This design was run with a modified .lib file in place of the original IHP SG13G2 PDK's. Gate delays, capacitances and power were changed (see the excerpt below), so these are not the results of the original IHP SG13G2. The PDK's .lef, .gds and wire RC files are unchanged.

`src/rtl/vga_fb_arbiter_if.sv`:
```
`default_nettype none
// ============================================================================
// vga_fb_wr_if / vga_fb_mem_if : pixel-writer handshake and frame-buffer bus
// Rev 1.0
// ============================================================================

interface vga_fb_wr_if;
  logic        wr_req;
  logic [15:0] wr_addr;
  logic [7:0]  wr_data;
  logic        wr_ack;

  modport master (output wr_req, wr_addr, wr_data, input wr_ack);
  modport slave  (input wr_req, wr_addr, wr_data, output wr_ack);
endinterface

interface vga_fb_mem_if;
  logic [15:0] mem_addr;
  logic        mem_we;
  logic [7:0]  mem_wdata;
  logic [7:0]  mem_rdata;

  modport master (output mem_addr, mem_we, mem_wdata, input mem_rdata);
  modport slave  (input mem_addr, mem_we, mem_wdata, output mem_rdata);
endinterface

`default_nettype wire

```
`src/rtl/vga_fb_arbiter.sv`:
```
`default_nettype none
// ============================================================================
// vga_fb_arbiter : single-port frame-buffer arbiter with scanout prefetch FIFO
// Rev 1.0
// ============================================================================

module vga_fb_arbiter #(
  parameter int WORDS      = 38400,
  parameter int FIFO_DEPTH = 4
) (
  input  logic         clk,
  input  logic         rst_n,
  input  logic         pixel,
  input  logic [18:0]  p_count,
  input  logic         v_sync,
  vga_fb_wr_if.slave   wr,
  input  logic         clr_req,
  output logic         clr_busy,
  vga_fb_mem_if.master mem,
  output logic         pix_out,
  output logic         underrun
);

  localparam int PW = 17;
  localparam int CW = $clog2(FIFO_DEPTH + 1);
  localparam int AW = (FIFO_DEPTH > 1) ? $clog2(FIFO_DEPTH) : 1;
  localparam logic [PW-1:0] C_WORDS    = PW'(WORDS);
  localparam logic [PW-1:0] C_LAST     = PW'(WORDS - 1);
  localparam logic [CW:0]   C_DEPTH    = (CW+1)'(FIFO_DEPTH);
  localparam logic [AW-1:0] C_IDX_LAST = AW'(FIFO_DEPTH - 1);

  typedef enum logic [0:0] {
    S_IDLE  = 1'b0,
    S_CLEAR = 1'b1
  } state_t;

  state_t          r_state;
  logic [PW-1:0]   r_fetch_ptr;
  logic [PW-1:0]   r_clr_ptr;
  logic            r_rd_issue;
  logic            r_rd_valid;
  logic            r_vsync_d;
  logic [7:0]      r_fifo [FIFO_DEPTH];
  logic [AW-1:0]   r_rd_idx;
  logic [AW-1:0]   r_wr_idx;
  logic [CW-1:0]   r_count;
  logic [15:0]     r_mem_addr;
  logic            r_mem_we;
  logic [7:0]      r_mem_wdata;
  logic            r_wr_ack;
  logic            r_clr_busy;
  logic            r_pix;
  logic            r_underrun;

  logic            w_vs_fall;
  logic [CW:0]     w_level;
  logic            w_rd_go;
  logic            w_wr_go;
  logic            w_wr_in;
  logic            w_clr_go;
  logic            w_empty;
  logic            w_push;
  logic            w_pop;
  logic [7:0]      w_head;
  logic            w_unused_pcount;

  assign w_unused_pcount = ^p_count[18:3];

  assign w_vs_fall = r_vsync_d & ~v_sync;
  // Reads already issued but not yet pushed still reserve a FIFO slot.
  assign w_level   = {1'b0, r_count} + (CW+1)'(r_rd_issue) + (CW+1)'(r_rd_valid);
  assign w_rd_go   = ~w_vs_fall && (w_level < C_DEPTH) && (r_fetch_ptr < C_WORDS);
  // The ack cycle is skipped so a requester still dropping WR_REQ is not served twice.
  assign w_wr_go   = wr.wr_req & ~r_wr_ack & ~w_rd_go;
  assign w_wr_in   = ({1'b0, wr.wr_addr} < C_WORDS);
  assign w_clr_go  = (r_state == S_CLEAR) & ~w_rd_go & ~w_wr_go;
  assign w_empty   = (r_count == '0);
  assign w_push    = r_rd_valid;
  assign w_pop     = pixel & (p_count[2:0] == 3'd7) & ~w_empty;
  assign w_head    = r_fifo[r_rd_idx];

  always_ff @(posedge clk or negedge rst_n) begin
    if (!rst_n) begin
      r_vsync_d   <= 1'b1;
      r_fetch_ptr <= '0;
      r_rd_issue  <= 1'b0;
      r_rd_valid  <= 1'b0;
      r_rd_idx    <= '0;
      r_wr_idx    <= '0;
      r_count     <= '0;
    end else begin
      r_vsync_d <= v_sync;
      if (w_vs_fall) begin
        r_fetch_ptr <= '0;
        r_rd_issue  <= 1'b0;
        r_rd_valid  <= 1'b0;
        r_rd_idx    <= '0;
        r_wr_idx    <= '0;
        r_count     <= '0;
      end else begin
        r_rd_issue <= w_rd_go;
        r_rd_valid <= r_rd_issue;
        if (w_rd_go)
          r_fetch_ptr <= r_fetch_ptr + PW'(1);
        if (w_push)
          r_wr_idx <= (r_wr_idx == C_IDX_LAST) ? '0 : r_wr_idx + AW'(1);
        if (w_pop)
          r_rd_idx <= (r_rd_idx == C_IDX_LAST) ? '0 : r_rd_idx + AW'(1);
        r_count <= r_count + CW'(w_push) - CW'(w_pop);
      end
    end
  end

  always_ff @(posedge clk) begin
    if (w_push && !w_vs_fall)
      r_fifo[r_wr_idx] <= mem.mem_rdata;
  end

  always_ff @(posedge clk or negedge rst_n) begin
    if (!rst_n) begin
      r_pix      <= 1'b0;
      r_underrun <= 1'b0;
    end else if (pixel) begin
      if (w_empty) begin
        r_pix      <= 1'b0;
        r_underrun <= 1'b1;
      end else begin
        r_pix <= w_head[~p_count[2:0]];
      end
    end else begin
      r_pix <= 1'b0;
    end
  end

  always_ff @(posedge clk or negedge rst_n) begin
    if (!rst_n) begin
      r_state     <= S_IDLE;
      r_clr_ptr   <= '0;
      r_clr_busy  <= 1'b0;
      r_mem_addr  <= '0;
      r_mem_we    <= 1'b0;
      r_mem_wdata <= '0;
      r_wr_ack    <= 1'b0;
    end else begin
      r_mem_we <= 1'b0;
      r_wr_ack <= w_wr_go;

      if (w_rd_go) begin
        r_mem_addr <= r_fetch_ptr[15:0];
      end else if (w_wr_go) begin
        if (w_wr_in) begin
          r_mem_addr  <= wr.wr_addr;
          r_mem_wdata <= wr.wr_data;
          r_mem_we    <= 1'b1;
        end
      end else if (w_clr_go) begin
        r_mem_addr  <= r_clr_ptr[15:0];
        r_mem_wdata <= 8'h00;
        r_mem_we    <= 1'b1;
      end

      case (r_state)
        S_IDLE: begin
          if (clr_req) begin
            r_state    <= S_CLEAR;
            r_clr_ptr  <= '0;
            r_clr_busy <= 1'b1;
          end
        end
        S_CLEAR: begin
          if (w_clr_go) begin
            if (r_clr_ptr == C_LAST) begin
              r_state    <= S_IDLE;
              r_clr_busy <= 1'b0;
            end else begin
              r_clr_ptr <= r_clr_ptr + PW'(1);
            end
          end
        end
        default: r_state <= S_IDLE;
      endcase
    end
  end

  assign mem.mem_addr  = r_mem_addr;
  assign mem.mem_we    = r_mem_we;
  assign mem.mem_wdata = r_mem_wdata;
  assign wr.wr_ack     = r_wr_ack;
  assign clr_busy      = r_clr_busy;
  assign pix_out       = r_pix;
  assign underrun      = r_underrun;

endmodule

`default_nettype wire

```
`src/flat_wrapper.sv`:
```
// flat-port wrapper written by rule: the top's interface ports become plain ports
module vga_fb_arbiter_flat 
#(
  parameter int WORDS      = 38400,
  parameter int FIFO_DEPTH = 4
)
  (clk, rst_n, pixel, p_count, v_sync, clr_req, clr_busy, pix_out, underrun, wr_wr_req, wr_wr_addr, wr_wr_data, wr_wr_ack, mem_mem_addr, mem_mem_we, mem_mem_wdata, mem_mem_rdata);
  vga_fb_wr_if wr_i ();
  vga_fb_mem_if mem_i ();
  input  logic clk;
  input  logic rst_n;
  input  logic pixel;
  input  logic [18:0] p_count;
  input  logic v_sync;
  input  logic clr_req;
  output logic clr_busy;
  output logic pix_out;
  output logic underrun;
  input wire logic [$bits(wr_i.wr_req)-1:0] wr_wr_req;
  input wire logic [$bits(wr_i.wr_addr)-1:0] wr_wr_addr;
  input wire logic [$bits(wr_i.wr_data)-1:0] wr_wr_data;
  output wire logic [$bits(wr_i.wr_ack)-1:0] wr_wr_ack;
  output wire logic [$bits(mem_i.mem_addr)-1:0] mem_mem_addr;
  output wire logic [$bits(mem_i.mem_we)-1:0] mem_mem_we;
  output wire logic [$bits(mem_i.mem_wdata)-1:0] mem_mem_wdata;
  input wire logic [$bits(mem_i.mem_rdata)-1:0] mem_mem_rdata;
  assign wr_i.wr_req = wr_wr_req;
  assign wr_i.wr_addr = wr_wr_addr;
  assign wr_i.wr_data = wr_wr_data;
  assign wr_wr_ack = wr_i.wr_ack;
  assign mem_mem_addr = mem_i.mem_addr;
  assign mem_mem_we = mem_i.mem_we;
  assign mem_mem_wdata = mem_i.mem_wdata;
  assign mem_i.mem_rdata = mem_mem_rdata;
  vga_fb_arbiter #(.WORDS(WORDS), .FIFO_DEPTH(FIFO_DEPTH)) u_core (.clk(clk), .rst_n(rst_n), .pixel(pixel), .p_count(p_count), .v_sync(v_sync), .wr(wr_i), .clr_req(clr_req), .clr_busy(clr_busy), .mem(mem_i), .pix_out(pix_out), .underrun(underrun));
endmodule
```
`config.mk`:
```
export PLATFORM = ihp-sg13g2
export DESIGN_NAME = vga_fb_arbiter_flat
export DESIGN_NICKNAME = d
export VERILOG_FILES = /design/src/rtl/vga_fb_arbiter_if.sv /design/src/rtl/vga_fb_arbiter.sv /design/src/flat_wrapper.sv
export SDC_FILE = /design/constraint.sdc
export NUM_CORES = 1
export LEC_CHECK = 0
export BUFFER_PORTS_ARGS = -buffer_cell sg13g2_buf_2
export CORE_AREA = 22 22 153 182
export CTS_BUF_LIST = sg13g2_buf_8
export DETAILED_ROUTE_END_ITERATION = 6
export DIE_AREA = 0 0 175 204
export LIB_FILES = /design/modified/sg13g2_stdcell_typ_1p20V_25C.lib
export PLACE_DENSITY = 0.8
export SYNTH_ARGS = -nofsm -noshare
export SYNTH_HDL_FRONTEND = slang
export SYNTH_SLANG_ARGS = --single-unit
```
`constraint.sdc`:
```
create_clock -name clk -period 1.8 [get_ports clk]
set_input_delay 0.36 -clock clk [delete_from_list [all_inputs] [get_ports clk]]
set_output_delay 0.36 -clock clk [all_outputs]
set_load 0.1 [all_outputs]
```
`ihp-sg13g2_excerpts/config.mk`:
```
# Some lines of ihp-sg13g2/config.mk
# A value set with ?= is a default, which the design's own settings replace.
export DONT_USE_CELLS += \
sg13g2_lgcp_1 \
sg13g2_sighold \
sg13g2_slgcp_1 \
sg13g2_dfrbp_2
export CORE_MARGIN ?= 17.5
export PLACE_DENSITY ?= 0.65
export MIN_ROUTING_LAYER    ?= Metal2
export MAX_ROUTING_LAYER    ?= Metal5
```
`ihp-sg13g2_excerpts/tech.lef`:
```
# Some lines of ihp-sg13g2/lef/sg13g2_tech.lef
LAYER Metal2
  TYPE ROUTING ;
  DIRECTION VERTICAL ;
  PITCH 0.48 ;
  WIDTH 0.20 ;
END Metal2
LAYER Metal3
  TYPE ROUTING ;
  DIRECTION HORIZONTAL ;
  PITCH 0.42 ;
  WIDTH 0.20 ;
END Metal3
LAYER Metal4
  TYPE ROUTING ;
  DIRECTION VERTICAL ;
  PITCH 0.48 ;
  WIDTH 0.20 ;
END Metal4
LAYER Metal5
  TYPE ROUTING ;
  DIRECTION HORIZONTAL ;
  PITCH 0.42 ;
  WIDTH 0.20 ;
END Metal5
# Some lines of ihp-sg13g2/lef/sg13g2_stdcell.lef
SITE CoreSite
  CLASS CORE ;
  SIZE 0.48 BY 3.78 ;
END CoreSite
```
`ihp-sg13g2_excerpts/setRC.tcl`:
```
# Some lines of ihp-sg13g2/setRC.tcl
# kohm/um and pF/um, for estimates until the routed wires are extracted.
set_layer_rc -layer Metal2 -resistance 2.53519E-03 -capacitance 1.69121E-04
set_layer_rc -layer Metal3 -resistance 1.54329E-03 -capacitance 1.82832E-04
set_layer_rc -layer Metal4 -resistance 6.31424E-04 -capacitance 1.66454E-04
set_layer_rc -layer Metal5 -resistance 6.84051E-04 -capacitance 8.57431E-05
set_wire_rc -signal -resistance 2.07259E-03 -capacitance 1.73072E-04
set_wire_rc -clock -resistance 2.48603E-03 -capacitance 1.44812E-04
```
`ihp-sg13g2_excerpts/modified/cells.lib`:
```
/* modified .lib: these are not the original PDK's values */
/* An excerpt, not the whole library; the values are the modified ones that the flow read. Cells:
   for some kinds of gate, the type with the most total area after synthesis (run 1). It also covers
   part of the worst setup path after layout (run 1). Some of that path's arcs have their delay
   table, with only the index points near the path's slews and loads. Where several tables fit an
   arc's edges, the slowest sets its delay; tables that set no delay on this path are left out. The
   other tables are samples, cut to their first index points. Other cells, attributes and tables are
   omitted. */
/* /design/modified/sg13g2_stdcell_typ_1p20V_25C.lib (modified) */
library (sg13g2_stdcell_typ_1p20V_25C) {
  delay_model : table_lookup;
  capacitive_load_unit (1,pf);
  leakage_power_unit : "1pW";
  time_unit : "1ns";
  voltage_unit : "1V";
  input_threshold_pct_fall : 50;
  input_threshold_pct_rise : 50;
  nom_voltage : 1.2;
  output_threshold_pct_fall : 50;
  output_threshold_pct_rise : 50;
  slew_lower_threshold_pct_fall : 20;
  slew_lower_threshold_pct_rise : 20;
  slew_upper_threshold_pct_fall : 80;
  slew_upper_threshold_pct_rise : 80;
  power_lut_template (POWER_7x7ds1) {
    variable_1 : input_transition_time;
    variable_2 : total_output_net_capacitance;
  }
  lu_table_template (TIMING_DELAY_7x7ds1) {
    variable_1 : input_net_transition;
    variable_2 : total_output_net_capacitance;
  }
  power_lut_template (passive_POWER_7x1ds1) {
    variable_1 : input_transition_time;
  }
  cell (sg13g2_a21o_1) {
    area : 12.7008;
    cell_leakage_power : 193.121;
    pin (X) {
      direction : "output";
      function : "((A1*A2)+B1)";
      max_capacitance : 0.3;
    }
    pin (A1) {
      direction : "input";
      capacitance : 0.00277193;
    }
    pin (A2) {
      direction : "input";
      capacitance : 0.00286349;
    }
    pin (B1) {
      direction : "input";
      capacitance : 0.00268426;
    }
  }
  cell (sg13g2_a221oi_1) {
    area : 14.5152;
    pin (Y) {
      direction : "output";
      function : "!((A1*A2)+(B1*B2)+C1)";
      max_capacitance : 0.3;
      timing () {
        related_pin : "C1";
        timing_sense : negative_unate;
        timing_type : combinational;
        when : "(!A1 * !A2 * B1 * !B2)";
        cell_rise (TIMING_DELAY_7x7ds1) {
          index_1 ("0.0186, 0.0966");
          index_2 ("0.0234, 0.039, 0.0648");
          values ( \
            "0.152683, 0.228937, 0.354643", \
            "0.174321, 0.250908, 0.377292" \
          );
        }
      }
    }
    pin (A1) {
      direction : "input";
      capacitance : 0.00302588;
    }
    pin (A2) {
      direction : "input";
      capacitance : 0.00306252;
    }
    pin (B1) {
      direction : "input";
      capacitance : 0.00298302;
    }
    pin (B2) {
      direction : "input";
      capacitance : 0.003081;
    }
    pin (C1) {
      direction : "input";
      capacitance : 0.00291302;
    }
  }
  cell (sg13g2_and2_1) {
    area : 9.072;
    cell_leakage_power : 196.782;
    pin (X) {
      direction : "output";
      function : "(A*B)";
      max_capacitance : 0.3;
      timing () {
        related_pin : "A";
        timing_sense : positive_unate;
        timing_type : combinational;
        cell_rise (TIMING_DELAY_7x7ds1) {
          index_1 ("0.0186, 0.0966");
          index_2 ("0.001, 0.0234, 0.039");
          values ( \
            "0.0437563, 0.0891541, 0.117998", \
            "0.0650016, 0.111042, 0.139836" \
          );
        }
      }
    }
    pin (A) {
      direction : "input";
      capacitance : 0.00269511;
    }
    pin (B) {
      direction : "input";
      capacitance : 0.00268829;
    }
  }
  cell (sg13g2_buf_1) {
    area : 7.2576;
    cell_leakage_power : 186.436;
    pin (X) {
      direction : "output";
      function : "A";
      max_capacitance : 0.3;
      timing () {
        related_pin : "A";
        timing_sense : positive_unate;
        timing_type : combinational;
        cell_rise (TIMING_DELAY_7x7ds1) {
          index_1 ("0.0966, 0.174, 0.3294");
          index_2 ("0.001, 0.0234, 0.039, 0.0648, 0.108");
          values ( \
            "0.0481251, 0.0865522, 0.111867, 0.15352, 0.223314", \
            "0.060197, 0.0990518, 0.124319, 0.166042, 0.235742", \
            "0.0770866, 0.117568, 0.142788, 0.184322, 0.253941" \
          );
        }
      }
    }
    pin (A) {
      direction : "input";
      capacitance : 0.00221812;
    }
  }
  cell (sg13g2_buf_2) {
    area : 9.072;
    pin (X) {
      direction : "output";
      function : "A";
      max_capacitance : 0.6;
      timing () {
        related_pin : "A";
        timing_sense : positive_unate;
        timing_type : combinational;
        cell_rise (TIMING_DELAY_7x7ds1) {
          index_1 ("0.0186, 0.0966");
          index_2 ("0.001, 0.0468, 0.078");
          values ( \
            "0.0325196, 0.0731972, 0.0985809", \
            "0.0542349, 0.0955393, 0.120895" \
          );
        }
      }
    }
    pin (A) {
      direction : "input";
      capacitance : 0.00256687;
    }
  }
  cell (sg13g2_dfrbpq_1) {
    area : 48.9888;
    cell_leakage_power : 1015.93;
    pin (Q) {
      direction : "output";
      function : "IQ";
      max_capacitance : 0.3;
      timing () {
        related_pin : "CLK";
        timing_sense : non_unate;
        timing_type : rising_edge;
        cell_rise (TIMING_DELAY_7x7ds1) {
          index_1 ("0.0186, 0.0966");
          index_2 ("0.001, 0.0234");
          values ( \
            "0.142244, 0.201616", \
            "0.176434, 0.236329" \
          );
        }
      }
    }
    pin (CLK) {
      direction : "input";
      capacitance : 0.00249271;
      internal_power () {
        rise_power (passive_POWER_7x1ds1) {
          index_1 ("0.0186, 0.0966");
          values ( \
            "0.0181168, 0.0174832" \
          );
        }
      }
    }
    pin (D) {
      direction : "input";
      capacitance : 0.00127766;
    }
    pin (RESET_B) {
      direction : "input";
      capacitance : 0.00457799;
    }
    ff (IQ,IQN) {
      clear : "RESET_B'";
      clocked_on : "CLK";
      next_state : "D";
    }
  }
  cell (sg13g2_inv_1) {
    area : 5.4432;
    cell_leakage_power : 96.3949;
    pin (Y) {
      direction : "output";
      function : "!(A)";
      max_capacitance : 0.3;
      timing () {
        related_pin : "A";
        timing_sense : negative_unate;
        timing_type : combinational;
        cell_rise (TIMING_DELAY_7x7ds1) {
          index_1 ("0.0186, 0.0966");
          index_2 ("0.001, 0.0234");
          values ( \
            "0.0195365, 0.0806521", \
            "0.0378417, 0.12101" \
          );
        }
      }
    }
    pin (A) {
      direction : "input";
      capacitance : 0.00301082;
    }
  }
  cell (sg13g2_mux2_1) {
    area : 18.144;
    cell_leakage_power : 458.191;
    pin (X) {
      direction : "output";
      function : "(!S*A0)+(S*A1)";
      max_capacitance : 0.3;
      timing () {
        related_pin : "S";
        timing_sense : negative_unate;
        timing_type : combinational;
        when : "(A0 * !A1)";
        cell_rise (TIMING_DELAY_7x7ds1) {
          index_1 ("0.0186, 0.0966");
          index_2 ("0.001, 0.0234");
          values ( \
            "0.0959165, 0.153387", \
            "0.123556, 0.181113" \
          );
        }
      }
      internal_power () {
        related_pin : "S";
        rise_power (POWER_7x7ds1) {
          index_1 ("0.0186, 0.0966, 0.174");
          index_2 ("0.001, 0.0234, 0.039");
          values ( \
            "0.00835063, 0.00870078, 0.00872608", \
            "0.0082666, 0.00859899, 0.00865272", \
            "0.00823789, 0.00850515, 0.00856182" \
          );
        }
      }
    }
    pin (A0) {
      direction : "input";
      capacitance : 0.00264152;
    }
    pin (A1) {
      direction : "input";
      capacitance : 0.00274038;
    }
    pin (S) {
      direction : "input";
      capacitance : 0.00479779;
    }
  }
  cell (sg13g2_nand3_1) {
    area : 9.072;
    cell_leakage_power : 136.88;
    pin (Y) {
      direction : "output";
      function : "!(A*B*C)";
      max_capacitance : 0.3;
      timing () {
        related_pin : "A";
        timing_sense : negative_unate;
        timing_type : combinational;
        cell_rise (TIMING_DELAY_7x7ds1) {
          index_1 ("0.0186, 0.0966, 0.174");
          index_2 ("0.001, 0.0234, 0.039");
          values ( \
            "0.0233129, 0.0813424, 0.12069", \
            "0.0448577, 0.120455, 0.161067", \
            "0.0555487, 0.151536, 0.196828" \
          );
        }
      }
    }
    pin (A) {
      direction : "input";
      capacitance : 0.00302376;
    }
    pin (B) {
      direction : "input";
      capacitance : 0.00315996;
    }
    pin (C) {
      direction : "input";
      capacitance : 0.00312813;
    }
  }
  cell (sg13g2_nor2_1) {
    area : 7.2576;
    cell_leakage_power : 145.116;
    pin (Y) {
      direction : "output";
      function : "!(A+B)";
      max_capacitance : 0.3;
      timing () {
        related_pin : "A";
        timing_sense : negative_unate;
        timing_type : combinational;
        cell_fall (TIMING_DELAY_7x7ds1) {
          index_1 ("0.0186, 0.0966");
          index_2 ("0.001, 0.0234, 0.039");
          values ( \
            "0.0155911, 0.0475289, 0.0689793", \
            "0.0318908, 0.0764131, 0.0994629" \
          );
        }
      }
    }
    pin (A) {
      direction : "input";
      capacitance : 0.00331434;
    }
    pin (B) {
      direction : "input";
      capacitance : 0.00318178;
    }
  }
  cell (sg13g2_nor3_1) {
    area : 9.072;
    pin (Y) {
      direction : "output";
      function : "!(A+B+C)";
      max_capacitance : 0.3;
      timing () {
        related_pin : "A";
        timing_sense : negative_unate;
        timing_type : combinational;
        cell_fall (TIMING_DELAY_7x7ds1) {
          index_1 ("0.0186, 0.0966");
          index_2 ("0.001, 0.0234");
          values ( \
            "0.0172378, 0.0487938", \
            "0.0365835, 0.0779173" \
          );
        }
      }
    }
    pin (A) {
      direction : "input";
      capacitance : 0.00328197;
    }
    pin (B) {
      direction : "input";
      capacitance : 0.00329426;
    }
    pin (C) {
      direction : "input";
      capacitance : 0.00315965;
    }
  }
  cell (sg13g2_o21ai_1) {
    area : 9.072;
    cell_leakage_power : 122.841;
    pin (Y) {
      direction : "output";
      function : "!((A1+A2)*B1)";
      max_capacitance : 0.3;
      timing () {
        related_pin : "A1";
        timing_sense : negative_unate;
        timing_type : combinational;
        cell_rise (TIMING_DELAY_7x7ds1) {
          index_1 ("0.0186, 0.0966");
          index_2 ("0.001, 0.0234");
          values ( \
            "0.0401049, 0.134176", \
            "0.057209, 0.153619" \
          );
        }
      }
      internal_power () {
        related_pin : "B1";
        rise_power (POWER_7x7ds1) {
          index_1 ("0.0186, 0.0966, 0.174");
          index_2 ("0.001, 0.0234, 0.039");
          values ( \
            "0.00215767, 0.00281199, 0.00280227", \
            "0.00196227, 0.00251127, 0.00256092", \
            "0.00215119, 0.00232698, 0.0025007" \
          );
        }
      }
    }
    pin (A1) {
      direction : "input";
      capacitance : 0.00276467;
    }
    pin (A2) {
      direction : "input";
      capacitance : 0.00273929;
    }
    pin (B1) {
      direction : "input";
      capacitance : 0.0026319;
    }
  }
  cell (sg13g2_or3_1) {
    area : 12.7008;
    cell_leakage_power : 140.211;
    pin (X) {
      direction : "output";
      function : "(A+B+C)";
      max_capacitance : 0.3;
      timing () {
        related_pin : "C";
        timing_sense : positive_unate;
        timing_type : combinational;
        cell_fall (TIMING_DELAY_7x7ds1) {
          index_1 ("0.0186, 0.0966");
          index_2 ("0.001, 0.0234");
          values ( \
            "0.0754688, 0.125531", \
            "0.0946743, 0.145173" \
          );
        }
      }
    }
    pin (A) {
      direction : "input";
      capacitance : 0.00272394;
    }
    pin (B) {
      direction : "input";
      capacitance : 0.00265401;
    }
    pin (C) {
      direction : "input";
      capacitance : 0.00252323;
    }
  }
  cell (sg13g2_tiehi) {
    area : 7.2576;
    cell_leakage_power : 67.3567;
    pin (L_HI) {
      direction : "output";
      function : "1";
    }
  }
  cell (sg13g2_xor2_1) {
    area : 14.5152;
    cell_leakage_power : 181.121;
    pin (X) {
      direction : "output";
      function : "(A^B)";
      max_capacitance : 0.3;
      timing () {
        related_pin : "A";
        timing_sense : non_unate;
        timing_type : combinational;
        cell_rise (TIMING_DELAY_7x7ds1) {
          index_1 ("0.0186, 0.0966");
          index_2 ("0.001, 0.0234");
          values ( \
            "0.046981, 0.152534", \
            "0.0698717, 0.179014" \
          );
        }
      }
    }
    pin (A) {
      direction : "input";
      capacitance : 0.00436641;
    }
    pin (B) {
      direction : "input";
      capacitance : 0.00390306;
    }
  }
}
```
Results with the modified .lib:
* After elaboration in Yosys (flattened, before gate mapping)
Memories as Yosys holds them, arrays and structs flattened. Cells that the tools add are included. W data, S select, Z words.
Storage, ports and cells: output and inout port bits 29, memories kept 1, register bits after elaboration 74, memory bits (writable) 32, input bits 57
Cells by class: order comparisons 4, multiplexer cells 40, equal/unequal tests 10, $add $sub $neg 8, reduce and logical (&&, ||, !) cells 15, bitwise operators 15
Memory list:
- u_core.r_fifo | words 4, bits a word 8, read ports 1, clocked after memory_dff 0, write ports 1, line vga_fb_arbiter.sv:43 | logic [7:0] r_fifo [FIFO_DEPTH];
Operator list (number):
- $mux W17 | 5
- $mux W16 | 4
- $add A17 B1 Y17 const B | 2
- $pmux W17 S2 | 1
- $mux W8 | 3
- $eq A17 B16 Y1 const B | 1
- $lt A17 B16 Y1 const B | 1
- $mux W1 | 17
- $lt A16 B16 Y1 const B | 1
- $mux W2 | 6
- $ne A2 B2 Y1 const B | 5
- $reduce_and A3 Y1 | 3
- $reduce_bool A2 Y1 | 4
- $and A1 B1 Y1 | 7
- $not A1 Y1 | 7
- $add A2 B1 Y2 const B | 2
- $add A3 B1 Y4 | 1
- $add A4 B1 Y4 | 1
- $eq A2 B2 Y1 const B | 2
- $lt A3 B4 Y1 const B | 1
- $lt A4 B3 Y1 const B | 1
- $pmux W1 S2 | 2
- $reduce_and A2 Y1 | 2
- $add A3 B1 Y3 | 1
- 10 further kinds | 12

* Depth between registers and ports, before layout
Gate-level depths: netlist (run 1).
depth in word-level cells 12, gate-level depth with buffers 10, gate-level depth less buffers 5

* Worst setup path before layout (run 1)
Ideal clock, no wire load.
path kind register to register, start register u_core.r_wr_ack (netlist: u_core.wr.wr_ack), end register u_core.r_clr_ptr[6], setup time 0.109 ns, required time 1.691 ns, slack 0.697 ns, arrival time 0.994 ns, buffers on the path 1, stages on the path, launching flop included 6, cells stage by stage dfrbpq_1 -> nand2b_1 -> buf_1 -> nand2_1 -> nor4_1 -> mux2_1
Between the ends: longest elaborated chain between the ends 7
RTL lines:
- start: declaration | line vga_fb_arbiter.sv:50 | logic r_wr_ack;
- start signal: assignment | line vga_fb_arbiter.sv:146 | r_wr_ack <= w_wr_go;
- $not A1 Y1 | line vga_fb_arbiter.sv:74 | assign w_wr_go = wr.wr_req & ~r_wr_ack & ~w_rd_go;
- $and A1 B1 Y1 (2 in series) | line vga_fb_arbiter.sv:74
- $not A1 Y1 | line vga_fb_arbiter.sv:76 | assign w_clr_go = (r_state == S_CLEAR) & ~w_rd_go & ~w_wr_go;
- $and A1 B1 Y1 | line vga_fb_arbiter.sv:76
- $ne A2 B2 Y1 (no line)
- $reduce_and A3 Y1 (no line)
- end signal: assignment | line vga_fb_arbiter.sv:176 | r_clr_ptr <= r_clr_ptr + PW'(1);
- end: declaration | line vga_fb_arbiter.sv:39 | logic [PW-1:0] r_clr_ptr;
Every way passes these cells. A chain may end at the register's enable or synchronous reset.

* Final worst setup path (run 1)
start input port v_sync, end register u_core.r_clr_ptr[5]
Between the ends: longest elaborated chain between the ends 11
RTL lines:
- start: declaration | line flat_wrapper.sv:14 | input logic v_sync;
- $not A1 Y1 (*) | line vga_fb_arbiter.sv:69 | assign w_vs_fall = r_vsync_d & ~v_sync;
- $and A1 B1 Y1 (*) | line vga_fb_arbiter.sv:69
- $not A1 Y1 (*) | line vga_fb_arbiter.sv:72 | assign w_rd_go = ~w_vs_fall && (w_level < C_DEPTH) && (r_fetch_ptr < C_WORDS);
- $logic_and A1 B1 Y1 (*) (2 in series) | line vga_fb_arbiter.sv:72
- $not A1 Y1 (no line) (*)
- $and A1 B1 Y1 | line vga_fb_arbiter.sv:74
- $not A1 Y1 | line vga_fb_arbiter.sv:76
- $and A1 B1 Y1 (*) | line vga_fb_arbiter.sv:76
- $ne A2 B2 Y1 (no line) (*)
- $reduce_and A3 Y1 (no line) (*)
Mark *: on every way between the ends. The rest lies on a longest branch, timed or not.

* Cells and area after synthesis (run 1), for the excerpt's cell types
Instances and area:
- dfrbpq_1 | number 106, area of all instances 5192.8 um2
- mux2_1 | number 57, area of all instances 1034.2 um2
- o21ai_1 | number 47, area of all instances 426.4 um2
- nor2_1 | number 51, area of all instances 370.1 um2
- a21o_1 | number 22, area of all instances 279.4 um2
- nand3_1 | number 29, area of all instances 263.1 um2
- inv_1 | number 47, area of all instances 255.8 um2
- a221oi_1 | number 16, area of all instances 232.2 um2
- buf_1 | number 31, area of all instances 225.0 um2
- and2_1 | number 16, area of all instances 145.2 um2
- nor3_1 | number 13, area of all instances 117.9 um2
- buf_2 | number 11, area of all instances 99.8 um2
- xor2_1 | number 5, area of all instances 72.6 um2
- or3_1 | number 3, area of all instances 38.1 um2
- tiehi | number 1, area of all instances 7.3 um2
- types not in the excerpt (20) | number 102, area of all instances 1364.2 um2
- total | number 557, area of all instances 10124.2 um2

* Worst setup path after layout (run 1), arc by arc
Extracted parasitics: loads include the wires, and delays are computed at the effective capacitance, not at the whole load.
Launch: path kind input to register, arrival at the input port 0.3600 ns
Arcs:
- buf_2 | timing arc A to X, transitions rise to rise, wire delay to the input 0.0000 ns, input slew 0.0001 ns, fanout 3, load capacitance 0.0179 pF, arc delay 0.0422 ns
- nor2_1 | timing arc A to Y, transitions rise to fall, wire delay to the input 0.0004 ns, input slew 0.0266 ns, fanout 3, load capacitance 0.0098 pF, arc delay 0.0302 ns
- or3_1 | timing arc C to X, transitions fall to fall, wire delay to the input 0.0001 ns, input slew 0.0251 ns, fanout 2, load capacitance 0.0073 pF, arc delay 0.0912 ns
- a221oi_1 | timing arc C1 to Y, transitions fall to rise, wire delay to the input 0.0001 ns, input slew 0.0305 ns, fanout 6, load capacitance 0.0243 pF, arc delay 0.1601 ns
- buf_1 | timing arc A to X, transitions rise to rise, wire delay to the input 0.0003 ns, input slew 0.2385 ns, fanout 8, load capacitance 0.0436 pF, arc delay 0.1388 ns
- buf_1 | timing arc A to X, transitions rise to rise, wire delay to the input 0.0011 ns, input slew 0.1062 ns, fanout 8, load capacitance 0.0401 pF, arc delay 0.1148 ns
- buf_1 | timing arc A to X, transitions rise to rise, wire delay to the input 0.0007 ns, input slew 0.0978 ns, fanout 5, load capacitance 0.0228 pF, arc delay 0.0857 ns
- nor3_1 | timing arc A to Y, transitions rise to fall, wire delay to the input 0.0002 ns, input slew 0.0581 ns, fanout 1, load capacitance 0.0087 pF, arc delay 0.0395 ns
- mux2_1 | timing arc S to X, transitions fall to rise, wire delay to the input 0.0001 ns, input slew 0.0301 ns, fanout 1, load capacitance 0.0029 pF, arc delay 0.1048 ns
End of the path: arrival time 1.1701 ns, required time 1.8171 ns, slack 0.6470 ns

Results with the modified .lib:
==> results of run 1 <==
[registers in the layout (all words and copies together) (netlist names)]
signal and count:
u_core.clr_busy 1, u_core.wr.wr_ack 1, u_core.r_state 1, u_core.r_rd_valid 1
u_core.pix_out 1, u_core.r_fetch_ptr 17, u_core.mem.mem_wdata 8, u_core.r_count 3
u_core.mem.mem_addr 16, u_core.r_fifo 32, u_core.underrun 1, u_core.r_vsync_d 1
u_core.r_rd_issue 1, u_core.r_wr_idx 2, u_core.mem.mem_we 1, u_core.r_rd_idx 2
u_core.r_clr_ptr 17
[synthesized netlist by cell type, drive strengths merged]
| cell | number | area, µm² |
|---|---|---|
| dfrbpq | 106 | 5190 |
| mux2 | 57 | 1030 |
| nor2 | 51 | 370 |
| inv | 48 | 263 |
| o21ai | 47 | 426 |
| buf | 45 | 396 |
| nand3 | 29 | 263 |
| a21o | 22 | 279 |
| a221oi | 16 | 232 |
| and2 | 16 | 145 |
| nor2b | 14 | 131 |
| nand2 | 13 | 94.3 |
| nor3 | 13 | 118 |
| a21oi | 11 | 99.8 |
| nand4 | 11 | 120 |
| mux4 | 9 | 343 |
| nand3b | 7 | 88.9 |
| nor4 | 7 | 98.0 |
| nand2b | 6 | 54.4 |
| a22oi | 5 | 54.2 |
| and3 | 5 | 63.5 |
| xor2 | 5 | 72.6 |
| or3 | 4 | 52.6 |
| and4 | 3 | 43.5 |
| xnor2 | 3 | 43.5 |
| or4 | 2 | 29.0 |
| or2 | 1 | 9.07 |
| tiehi | 1 | 7.26 |
[through the flow]
stage	hold slack (ns)	cell area, µm²	instances
4_1_cts	0.229	11400	686
5_1_grt	0.243	11400	686
2_1_floorplan	0.212	10300	588
3_3_place_gp	0.220	10900	663
6_report	0.229	11400	686
3_5_place_dp	0.224	10900	663
[layout make-up]
type	instances	area [µm²]
fill	1117	9340
sequential	106	5190
multi-input combinational	357	4270
timing repair buffer	120	996
clock buffer	17	401
inverter	48	263
tie	32	232
clock inverter	6	32.7
[power by group through the flow]
stage               registers [W]  clock network (W)  logic (W)
floorplan                 0.00806                  0    0.00127
global placement          0.00733                  0    0.00249
detailed placement        0.00737                  0    0.00256
CTS                       0.00734            0.00131    0.00258
global route              0.00740            0.00137    0.00273
finish                    0.00733            0.00128    0.00256
[worst paths after layout]
| path | endpoint | cells past startpoint | slack, ns | start |
|---|---|---|---|---|
| worst max-delay path | u_core.r_clr_ptr[5] | 9 | 0.65 | v_sync |
| worst min-delay path | u_core.mem.mem_wdata[3] | 2 | 0.23 | u_core.mem.mem_wdata[3] |
| worst max register to register | u_core.r_clr_ptr[5] | 8 | 0.67 | u_core.r_fetch_ptr[9] |
| worst min register to register | u_core.mem.mem_wdata[3] | 2 | 0.23 | u_core.mem.mem_wdata[3] |
| max in group asynchronous | u_core.r_clr_ptr[3] | 4 | 1.01 | rst_n |
| min in group asynchronous | u_core.r_fetch_ptr[11] | 2 | 0.50 | rst_n |
[routing by layer]
layer | track usage, % | vias up | wire, µm
Metal2 | 19.5 | 1953 | 10600
Metal5 | 0 | - | 0
Metal1 | - | 2257 | -
Metal3 | 9.25 | 118 | 6900
Metal4 | 0.140 | 0 | 719
[cells by family after synthesis]
| family | Yosys count | share of synthesized area, % |
|---|---|---|
| flip-flops | 106 | 51.3 |
| buffers and inverters | 93 | 6.51 |
| AO/OA/AOI/OAI | 101 | 10.8 |
| XOR/XNOR | 8 | 1.15 |
| AND/OR/NAND/NOR | 182 | 16.6 |
| multiplexers | 66 | 13.6 |
| other | 1 | 0.0717 |
[worst register-to-register path, stage by stage, from the launching register on]
cell      delay, ns
dfrbpq_1       0.19
a21oi_1        0.10
o21ai_1        0.05
a221oi_1       0.21
buf_1          0.14
buf_1          0.12
buf_1          0.09
nor3_1         0.04
mux2_1         0.10
[layout by cell type, fill, tap and decap left out]
cell type and instances:
a21o_1 22, a21oi_1 11, a221oi_1 16, a22oi_1 5, and2_1 16, and3_1 4, and3_2 1, and4_1 3
buf_1 51, buf_2 69, buf_8 17, dfrbpq_1 106, inv_1 53, inv_2 1, mux2_1 57, mux4_1 9
nand2_1 13, nand2b_1 6, nand3_1 29, nand3b_1 7, nand4_1 11, nor2_1 51, nor2b_1 13, nor2b_2 1
nor3_1 13, nor4_1 5, nor4_2 2, o21ai_1 47, or2_1 1, or3_1 3, or3_2 1, or4_1 2
tiehi 32, xnor2_1 3, xor2_1 5
==> summary.txt, run 1 <==
Status: finished, violations left
Violated checks: fanout limit
Measured slew at the worst slew-check pin: 0.312 ns
Htree depth: 4
Worst path required time: 1.82 ns
Initial Util: 48.8%
WL final: 18,200 µm
Worst-Skew Late Latency: 0.12 ns
Nets: 739
Unrepaired setup endpoints after global routing: false
Yosys reg bits: 106
Share of cells above drive strength 1: 13.4%
Well Taps: 0
Reg clk slew, reported paths: 0.02 ns
Area Growth Syn to Fin: 12.4%
Initial DRC count: 233
Minimum clock period: 1.15 ns
# DRC: 0
Crit path DAT: 1.17 ns
Max Fclk: 0.867 GHz
Sw power: 0.00248 W
CTS tree: built
Cts-stage hold buffer count: 0
DIE AREA: 0.0357 mm²
Fin. max-slew vios: 0
Antenna Cells: 0
Final WS setup: 0.647 ns
Synth warnings: 1
Final total power: 0.0112 W
Leak pwr: 829 nW
CTS sink count: 106
Crit path launch type: input port
Total grt overflow: 0
Post-CTS resize count: 0
Ports: 86
PortBufs: 69
Most frequent cell on the critical path: buf_1
PD cells: 981 mW/mm²
CTS max path bufs: 2
Internal power: 0.00870 W
Hold Crit Class: reg2reg
Worst Setup End Kind: register
Flop pwr share: 65.6%
Dpl ws: 0.520 ns
Post-Syn Instances: 557
VDD IR max: 12.9 mV
Chip width: 175 µm
Num CTS Buffers: 17
Largest net degree at the start of global routing: 17
Crit-path cells: buf_2 > nor2_1 > or3_1 > a221oi_1 > buf_1 > buf_1 > buf_1 > nor3_1 > mux2_1
Post-synthesis cell area: 0.0101 mm²
Num rows: 42
Critical path class: in2reg
Crit-path slowest cell: a221oi_1
Distinct cells, synth: 35
Initial antenna violation count: 0
Final core utilization: 54.9%
Slew HR: 87.6%
Crit share post-route: 64.1%
Detail Route Antenna Nets: 0
DR WL/cell: 26.6 µm
Crit path max fanout: 8
Clock skew: 0.00229 ns
Avg Cell Area, Syn: 18.2 µm²
Clock Tree Root: buf_8
Critical Path Max Stage Delay: 0.16 ns
First-pass GRT wire length: 28,200 µm
Vias: 4,328
GRT Util Overall: 6.90%
Fin. Hold Viols: 0
# Post-CTS Setup Buffers: 0
Maxcap violations: 0
Setup TNS: 0 ns
DP Wirelength: 14,600 µm
Net Sw Frac: 22.2%
CP delay by family, top: buffers and inverters
Post-synthesis sequential area ratio: 51.3%
Max-fanout violation count: 1
Placeable Area: 0.0207 mm²
Buffers and inverters on the worst path: 4
Drt pass-1 iters: 4
Comb power frac: 22.9%
Final setup fails: 0
Die Y: 204 µm
Placer congestion estimate: 0.526
Part of the power in the clock network: 11.4%
Via density: 6.31
Vias in the first global route: 4,267
Power figures use the tool's default switching activity.
==> run 2, diff against run 1 <==
--- a/config.mk
+++ b/config.mk
@@ -11,7 +11,7 @@
 export DETAILED_ROUTE_END_ITERATION = 6
 export DIE_AREA = 0 0 175 204
 export LIB_FILES = /design/modified/sg13g2_stdcell_typ_1p20V_25C.lib
-export PLACE_DENSITY = 0.8
+export PLACE_DENSITY = 0.83
 export SYNTH_ARGS = -nofsm -noshare
 export SYNTH_HDL_FRONTEND = slang
 export SYNTH_SLANG_ARGS = --single-unit
==> constraint.sdc (replaced) <==
create_clock -name clk -period 0.95 [get_ports clk]
set_input_delay 0.19 -clock clk [delete_from_list [all_inputs] [get_ports clk]]
set_output_delay 0.19 -clock clk [all_outputs]
set_load 0.1 [all_outputs]
Results with the modified .lib:
==> run 2 against run 1 <==
Net effect: the run still ends with fanout limit unresolved; utilization increased by 2.1 points; combinational power increased by 100%; critical path depth decreased by 1; via count increased by 6.4%; non-clock buffer count increased by 42; hold slack got worse by 0.062 ns; routed wire length increased by 5.8%; first-iteration DRC count increased by 12%; highest routed layer unchanged.
==> summary.txt, run 2 (synthesis gave the netlist of run 1 again) <==
DR WL/cell: 26.5 µm (-0.26%)
PortBufs: 69 (unchanged)
Most frequent cells in the layout: dfrbpq_1, buf_2, buf_1
Minimum clock period: 0.924 ns
Area Growth Syn to Fin: 16.8%
Top flop regs: u_core.r_fifo x32, u_core.r_clr_ptr x17, u_core.r_fetch_ptr x17
GRT Util Overall: 7.27% (+0.37 points)
Worst Hold Endpoint: u_core.r_vsync_d
Placeable Area: 0.0207 mm² (unchanged)
FF-to-FF End: u_core.r_clr_ptr[6]
CP delay by family, top: buffers and inverters
Die Y: 204 µm (unchanged)
Htree depth: 4 (unchanged)
Unrepaired setup endpoints after global routing: true
Maxcap violations: 0 (unchanged)
Reg clk slew, reported paths: 0.02 ns (about the same)
Vias: 4,607 (+6.4%)
Fin. Hold Viols: 0 (unchanged)
# DRC: 0 (unchanged)
Critical Path Max Stage Delay: 0.17 ns (about the same)
Crit path DAT: 0.94 ns (-0.23 ns)
Crit-path cells: inv_2 > o21ai_1 > a221oi_1 > buf_2 > buf_2 > buf_2 > nor4_1 > mux2_1
Flop pwr share: 64.5% (-1.1 points)
First-pass GRT wire length: 30,000 µm (+6.4%)
Chip width: 175 µm (unchanged)
Slew HR: 91.0% (+3.4 points)
DP Wirelength: 15,300 µm (+4.8%)
Max Fclk: 1.08 GHz
Vias in the first global route: 4,582 (+7.4%)
Worst path required time: 0.96 ns (-0.86 ns)
Total grt overflow: 0 (unchanged)
Initial antenna violation count: 0 (unchanged)
Num CTS Buffers: 17 (unchanged)
Fill cell count: 1,095 (-2.0%)
Crit path max fanout: 8 (unchanged)
Critical path class: reg2reg
Initial Util: 48.8% (unchanged)
Share of cells above drive strength 1: 16.5% (+3.1 points)
Part of the power in the clock network: 11.2% (-0.2 points)
Largest register FFs: 32 (unchanged)
Hold Startpoint: v_sync
Hold Crit Class: in2reg
Final WS setup: 0.0257 ns (-0.621 ns)
WL final: 19,300 µm (+5.8%)
Buffers and inverters on the worst path: 4 (unchanged)
Net Sw Frac: 22.4% (+0.21 points)
Placer congestion estimate: 0.535 (+1.6%)
Nets: 781 (+5.7%)
Clock Tree Root: buf_8
Setup TNS: 0 ns (unchanged)
Multi-input logic area: 0.00432 mm² (+1.2%)
Drt pass-1 iters: 4 (unchanged)
Leak pwr: 808 nW (-2.5%)
CTS tree: built
Sw power: 0.00481 W (+94%)
Top sig layer: Metal4
FF-to-FF path depth: 8 (unchanged)
WL Metal3: 7330 µm (+6.3%)
WL Metal2: 11,000 µm (+3.5%)
Worst-Skew Late Latency: 0.13 ns (about the same)
Reg area: 0.00520 mm² (about the same)
Reg2Reg Launch Point: u_core.r_count[0]
Detail Route Antenna Nets: 0 (unchanged)
CTS max path bufs: 2 (unchanged)
Comb power frac: 24.2% (+1.3 points)
Most frequent cell on the critical path: buf_2
Register name with the most flops: u_core.r_fifo
Crit path launch type: register
WHS Path Cells: 2 (unchanged)
Fin. max-slew vios: 0 (unchanged)
CTS sink count: 106 (unchanged)
Largest net degree at the start of global routing: 17 (unchanged)
Well Taps: 0 (unchanged)
Initial DRC count: 260 (+12%)
Crit-path slowest cell: dfrbpq_2
Measured slew at the worst slew-check pin: 0.226 ns (-0.0865 ns)
Dpl ws: -0.0228 ns (-0.543 ns)
Antenna Cells: 0 (unchanged)
Via density: 6.33 (+0.31%)
Violated checks: fanout limit
Most common cell after layout, fill and taps aside: dfrbpq_1
Status: finished, violations left
R2R Setup Slk: 0.03 ns (-0.64 ns)
PD cells: 1820 mW/mm² (+85%)
Num rows: 42 (unchanged)
Final setup fails: 0 (unchanged)
Max-fanout violation count: 1 (unchanged)
DIE AREA: 0.0357 mm² (unchanged)
Crit share post-route: 97.3%
Ports: 86 (unchanged)
Worst Setup End Kind: register
Internal power: 0.0167 W (+92%)
VDD IR max: 15.3 mV (+19%)
Clock skew: 0.00680 ns (+0.00451 ns)
Routed length on Metal4: 981 µm (+36%)
Cts-stage hold buffer count: 0 (unchanged)
## run 2: cell types whose count changed in the layout (fill, tap and decap cells not counted), sizes merged
cell / change
buf: +42
## run 2: worst max path at each step
stage / from / to / cells past startpoint
final: u_core.r_count[0] / u_core.r_clr_ptr[6] / 8
after global routing: u_core.r_count[0] / u_core.r_clr_ptr[6] / 8
after CTS: u_core.r_count[0] / u_core.r_clr_ptr[9] / 7
after detailed placement: v_sync / u_core.r_fetch_ptr[4] / 8
after global placement: v_sync / u_core.r_fetch_ptr[4] / 8
after floorplan: u_core.wr.wr_ack / u_core.mem.mem_addr[10] / 8
## run 2: worst register-to-register path, stage delays in order (launching register included)
cell      delay [ns]
dfrbpq_2        0.17
inv_2           0.03
o21ai_1         0.07
a221oi_1        0.06
buf_2           0.05
buf_2           0.05
buf_2           0.07
nor4_1          0.14
mux2_1          0.16
## run 2: repair_timing
action	in CTS	in global routing
setup buffers	0	6
setup endpoints to repair	0	40
resized for setup	0	14
## run 2: layer usage
metal | vias to the layer above | GRT usage [%]
Metal2 | 2119 | 20.5
Metal4 | 0 | 0.127
Metal3 | 152 | 9.79
Metal1 | 2336 | -
Metal5 | - | 0
## run 2: metrics by stage
| stage | hold WS [ns] | cell area (µm²) | std cells | utilization [%] | total power (W) |
|---|---|---|---|---|---|
| floorplan | 0.212 | 10400 | 588 | - | 0.0177 |
| global placement | 0.220 | 11300 | 699 | 54.4 | 0.0187 |
| detailed placement | 0.222 | 11300 | 699 | 54.4 | 0.0190 |
| CTS | 0.159 | 11700 | 722 | 56.5 | 0.0214 |
| global route | 0.161 | 11800 | 728 | 57.0 | 0.0221 |
| finish | 0.166 | 11800 | 728 | 57.0 | 0.0215 |
## run 2: area by class of cell
type,count,share of cell area [%]
Multi-Input combinational cell,357,36.5
Clock buffer,17,3.39
Timing Repair Buffer,162,11.7
Clock inverter,6,0.276
Inverter,48,2.24
Tie cell,32,1.96
Sequential cell,106,43.9
## run 2: power groups by stage
stage                     sequential, W  clock, W  combinational (W)
after floorplan                  0.0153         0            0.00241
after global placement           0.0138         0            0.00490
after detailed placement         0.0139         0            0.00506
after CTS                        0.0139   0.00247            0.00509
after global routing             0.0140   0.00260            0.00555
final                            0.0139   0.00242            0.00521
==> run 3, diff against run 2 <==
--- a/config.mk
+++ b/config.mk
@@ -5,11 +5,12 @@
 export SDC_FILE = /design/constraint.sdc
 export NUM_CORES = 1
 export LEC_CHECK = 0
+export ABC_AREA = 1
 export BUFFER_PORTS_ARGS = -buffer_cell sg13g2_buf_2
-export CORE_AREA = 22 22 153 182
+export CORE_AREA = 22 22 162 165
 export CTS_BUF_LIST = sg13g2_buf_8
 export DETAILED_ROUTE_END_ITERATION = 6
-export DIE_AREA = 0 0 175 204
+export DIE_AREA = 0 0 184 187
 export LIB_FILES = /design/modified/sg13g2_stdcell_typ_1p20V_25C.lib
 export PLACE_DENSITY = 0.83
 export SYNTH_ARGS = -nofsm -noshare
Results with the modified .lib:
==> run 3 against run 2 <==
Net effect: the run still ends with fanout limit unresolved; register-to-register slack worse by 0.02 ns; critical path depth up 4; power increased by 3.9%; non-clock buffer count rose by 36; synthesized area is 5.7% lower; routed wire length fell by 4.6%; count of clock-buffer cells in the layout unchanged; final cell count increased by 18%; hold slack lost 0.011 ns; sequential power about the same; setup slack got worse by 0.020 ns; highest routed layer unchanged.
==> summary.txt, run 3 <==
Status: finished, violations left
DP Wirelength: 14,300 µm (-6.1%)
DIE AREA: 0.0344 mm² (-3.6%)
Detail Route Antenna Nets: 0 (unchanged)
Post-synthesis sequential area ratio: 54.4% (+3.1 points)
Max-fanout violation count: 1 (unchanged)
Hold Crit Class: in2reg
Total grt overflow: 0 (unchanged)
Crit path max fanout: 3 (-5)
Vias: 4,761 (+3.3%)
Slew HR: 93.4% (+2.4 points)
Final setup fails: 0 (unchanged)
Area share of the largest cell type after synthesis: 54.4% (+3.1 points)
Largest net degree at the start of global routing: 17 (unchanged)
Hold Startpoint: v_sync
Most common cell after layout, fill and taps aside: buf_1
Critical path class: reg2reg
Post-synth top cells: dfrbpq_1, nor2_1, inv_1
Crit path DAT: 0.96 ns (+0.02 ns)
Well Taps: 0 (unchanged)
Post-synthesis cell area: 0.00954 mm² (-5.7%)
Final core utilization: 60.6% (+3.6 points)
Post-Syn Instances: 632 (+13%)
Die Y: 187 µm (-8.3%)
Inst Count DP: 803 (+15%)
Violated checks: fanout limit
R2R Setup Slk: 0.006 ns (-0.02 ns)
Ports: 86 (unchanged)
Clock skew: 0.00627 ns (-0.000527 ns)
Reg2Reg Launch Point: u_core.r_fetch_ptr[2]
Htree depth: 4 (unchanged)
Fin. Hold Viols: 0 (unchanged)
Drt pass-1 iters: 5 (+1)
Via density: 5.54 (-12%)
Synth warnings: 1 (unchanged)
Fin. max-slew vios: 0 (unchanged)
Compound-gate portion of the synthesized area: 15.7% (+4.9 points)
Initial antenna violation count: 0 (unchanged)
Num CTS Buffers: 17 (unchanged)
VDD IR max: 23.4 mV (+52%)
Crit path launch type: register
Placeable Area: 0.0195 mm² (-5.8%)
Nets: 912 (+17%)
Mux share of post-synthesis cell area: 0.570% (-13 points)
Initial DRC count: 236 (-9.2%)
Minimum clock period: 0.944 ns (+0.0201 ns)
Unrepaired setup endpoints after global routing: true
PortBufs: 69 (unchanged)
CP startpoint: u_core.r_fetch_ptr[2]
Simple-Gate Fraction of Synth Area: 20.7% (+4.1 points)
WL final: 18,400 µm (-4.6%)
Max Fclk: 1.06 GHz (-2.1%)
Share of cells above drive strength 1: 20.5% (+4.0 points)
Post-synth top flop: dfrbpq_1
Measured slew at the worst slew-check pin: 0.166 ns (-0.0593 ns)
Vias in the first global route: 4,747 (+3.6%)
Antenna Cells: 0 (unchanged)
GRT Util Overall: 7.15% (-0.11 points)
Avg Cell Area, Syn: 15.1 µm² (-17%)
Worst path required time: 0.97 ns (about the same)
Yosys reg bits: 106 (unchanged)
Distinct cells, synth: 30 (-14%)
Leak pwr: 720 nW (-11%)
Largest register FFs: 32 (unchanged)
Top flop regs: u_core.r_fifo x32, u_core.r_clr_ptr x17, u_core.r_fetch_ptr x17
Register name with the most flops: u_core.r_fifo
Initial Util: 48.9% (about the same)
Reg clk slew, reported paths: 0.02 ns (about the same)
Placer congestion estimate: 0.539 (+0.80%)
Most frequent cells in the layout: buf_1, dfrbpq_1, inv_1
Maxcap violations: 0 (unchanged)
Largest family of logic cells by synthesized area: simple AND/OR/NAND/NOR gates
CTS max path bufs: 2 (unchanged)
XOR/XNOR Fraction of Synth Area: 0.456% (-0.69 points)
Crit share post-route: 99.4% (+2.1 points)
Most common cell in the netlist: dfrbpq_1
Chip width: 184 µm (+5.1%)
Worst-Skew Late Latency: 0.12 ns (about the same)
PD cells: 1890 mW/mm² (+3.8%)
Cts-stage hold buffer count: 0 (unchanged)
Layout Cells excl Fill: 859 (+18%)
CTS tree: built
Worst Setup End Kind: register
DR WL/cell: 21.4 µm (-19%)
Num rows: 37 (-12%)
CTS sink count: 106 (unchanged)
Clock Tree Root: buf_8
Ranking of synthesized cells by area: dfrbpq_1, o21ai_1, a21oi_1
Cell taking the most area after synthesis: dfrbpq_1
# DRC: 0 (unchanged)
Area Growth Syn to Fin: 24.1%
First-pass GRT wire length: 28,700 µm (-4.5%)
==> run 3: path summary, 6_finish.rpt <==
kind,to,cells after the start
max in group asynchronous,u_core.r_fetch_ptr[8],3
hold reg to reg,u_core.r_clr_ptr[7],2
setup / recovery,u_core.r_fetch_ptr[14],12
hold / removal,u_core.r_vsync_d,2
min in group asynchronous,u_core.mem.mem_addr[10],1
setup reg to reg,u_core.r_fetch_ptr[14],12
==> run 3: worst max-delay path, cell delays in order, from the launching register on <==
cell and delay (ns):
dfrbpq_1 0.17, nand3_1 0.08, buf_2 0.05, nor2_2 0.04, nand2_2 0.05, nor2_2 0.04, nand2_2 0.06, nor2_2 0.05
nand2_2 0.06, nor4_2 0.11, buf_1 0.06, o21ai_1 0.03, nor2_1 0.04
==> run 3: area by class of cell <==
class	count	area, µm²
timing repair buffer	198	1710
sequential	106	5210
clock buffer	17	401
inverter	95	544
clock inverter	6	32.7
multi-input combinational	405	3710
fill	1016	7690
tie	32	232
==> run 3: logic make-up after synthesis <==
logic type	Yosys count
AND/OR/NAND/NOR	235
XOR/XNOR	3
AO/OA/AOI/OAI	164
multiplexers	3
flip-flops	106
other	1
buffers and inverters	120
==> run 3: per-stage QoR <==
step	setup TNS [ns]	setup slack [ns]	total power, W	hold slack [ns]	cell area (µm²)
after CTS	0	0.00787	0.0222	0.142	11400
final	0	0.00561	0.0223	0.155	11800
after detailed placement	-0.225	-0.0181	0.0197	0.229	11000
after floorplan	0	0.0345	0.0181	0.214	9770
after global placement	-0.0475	-0.0189	0.0195	0.222	11000
after global routing	-0.394	-0.0725	0.0231	0.142	11800
==> run 3: timing repair <==
item | CTS | global route
endpoints found under the setup margin | 7 | 46
gates resized for setup | 0 | 46
setup buffers | 3 | 30
pin swaps | 2 | 15
==> run 3: where the power goes <==
group / switching (W) / internal (W)
registers: 0.000461 / 0.0134
clock network: 0.000997 / 0.00140
logic: 0.00380 / 0.00227
==> run 3: routing by layer <==
layer	routed length (µm)	up-vias	track usage, %
Metal1	-	2549	-
Metal2	9450	2099	18.1
Metal3	8230	113	11.4
Metal4	714	0	0
Metal5	0	-	0
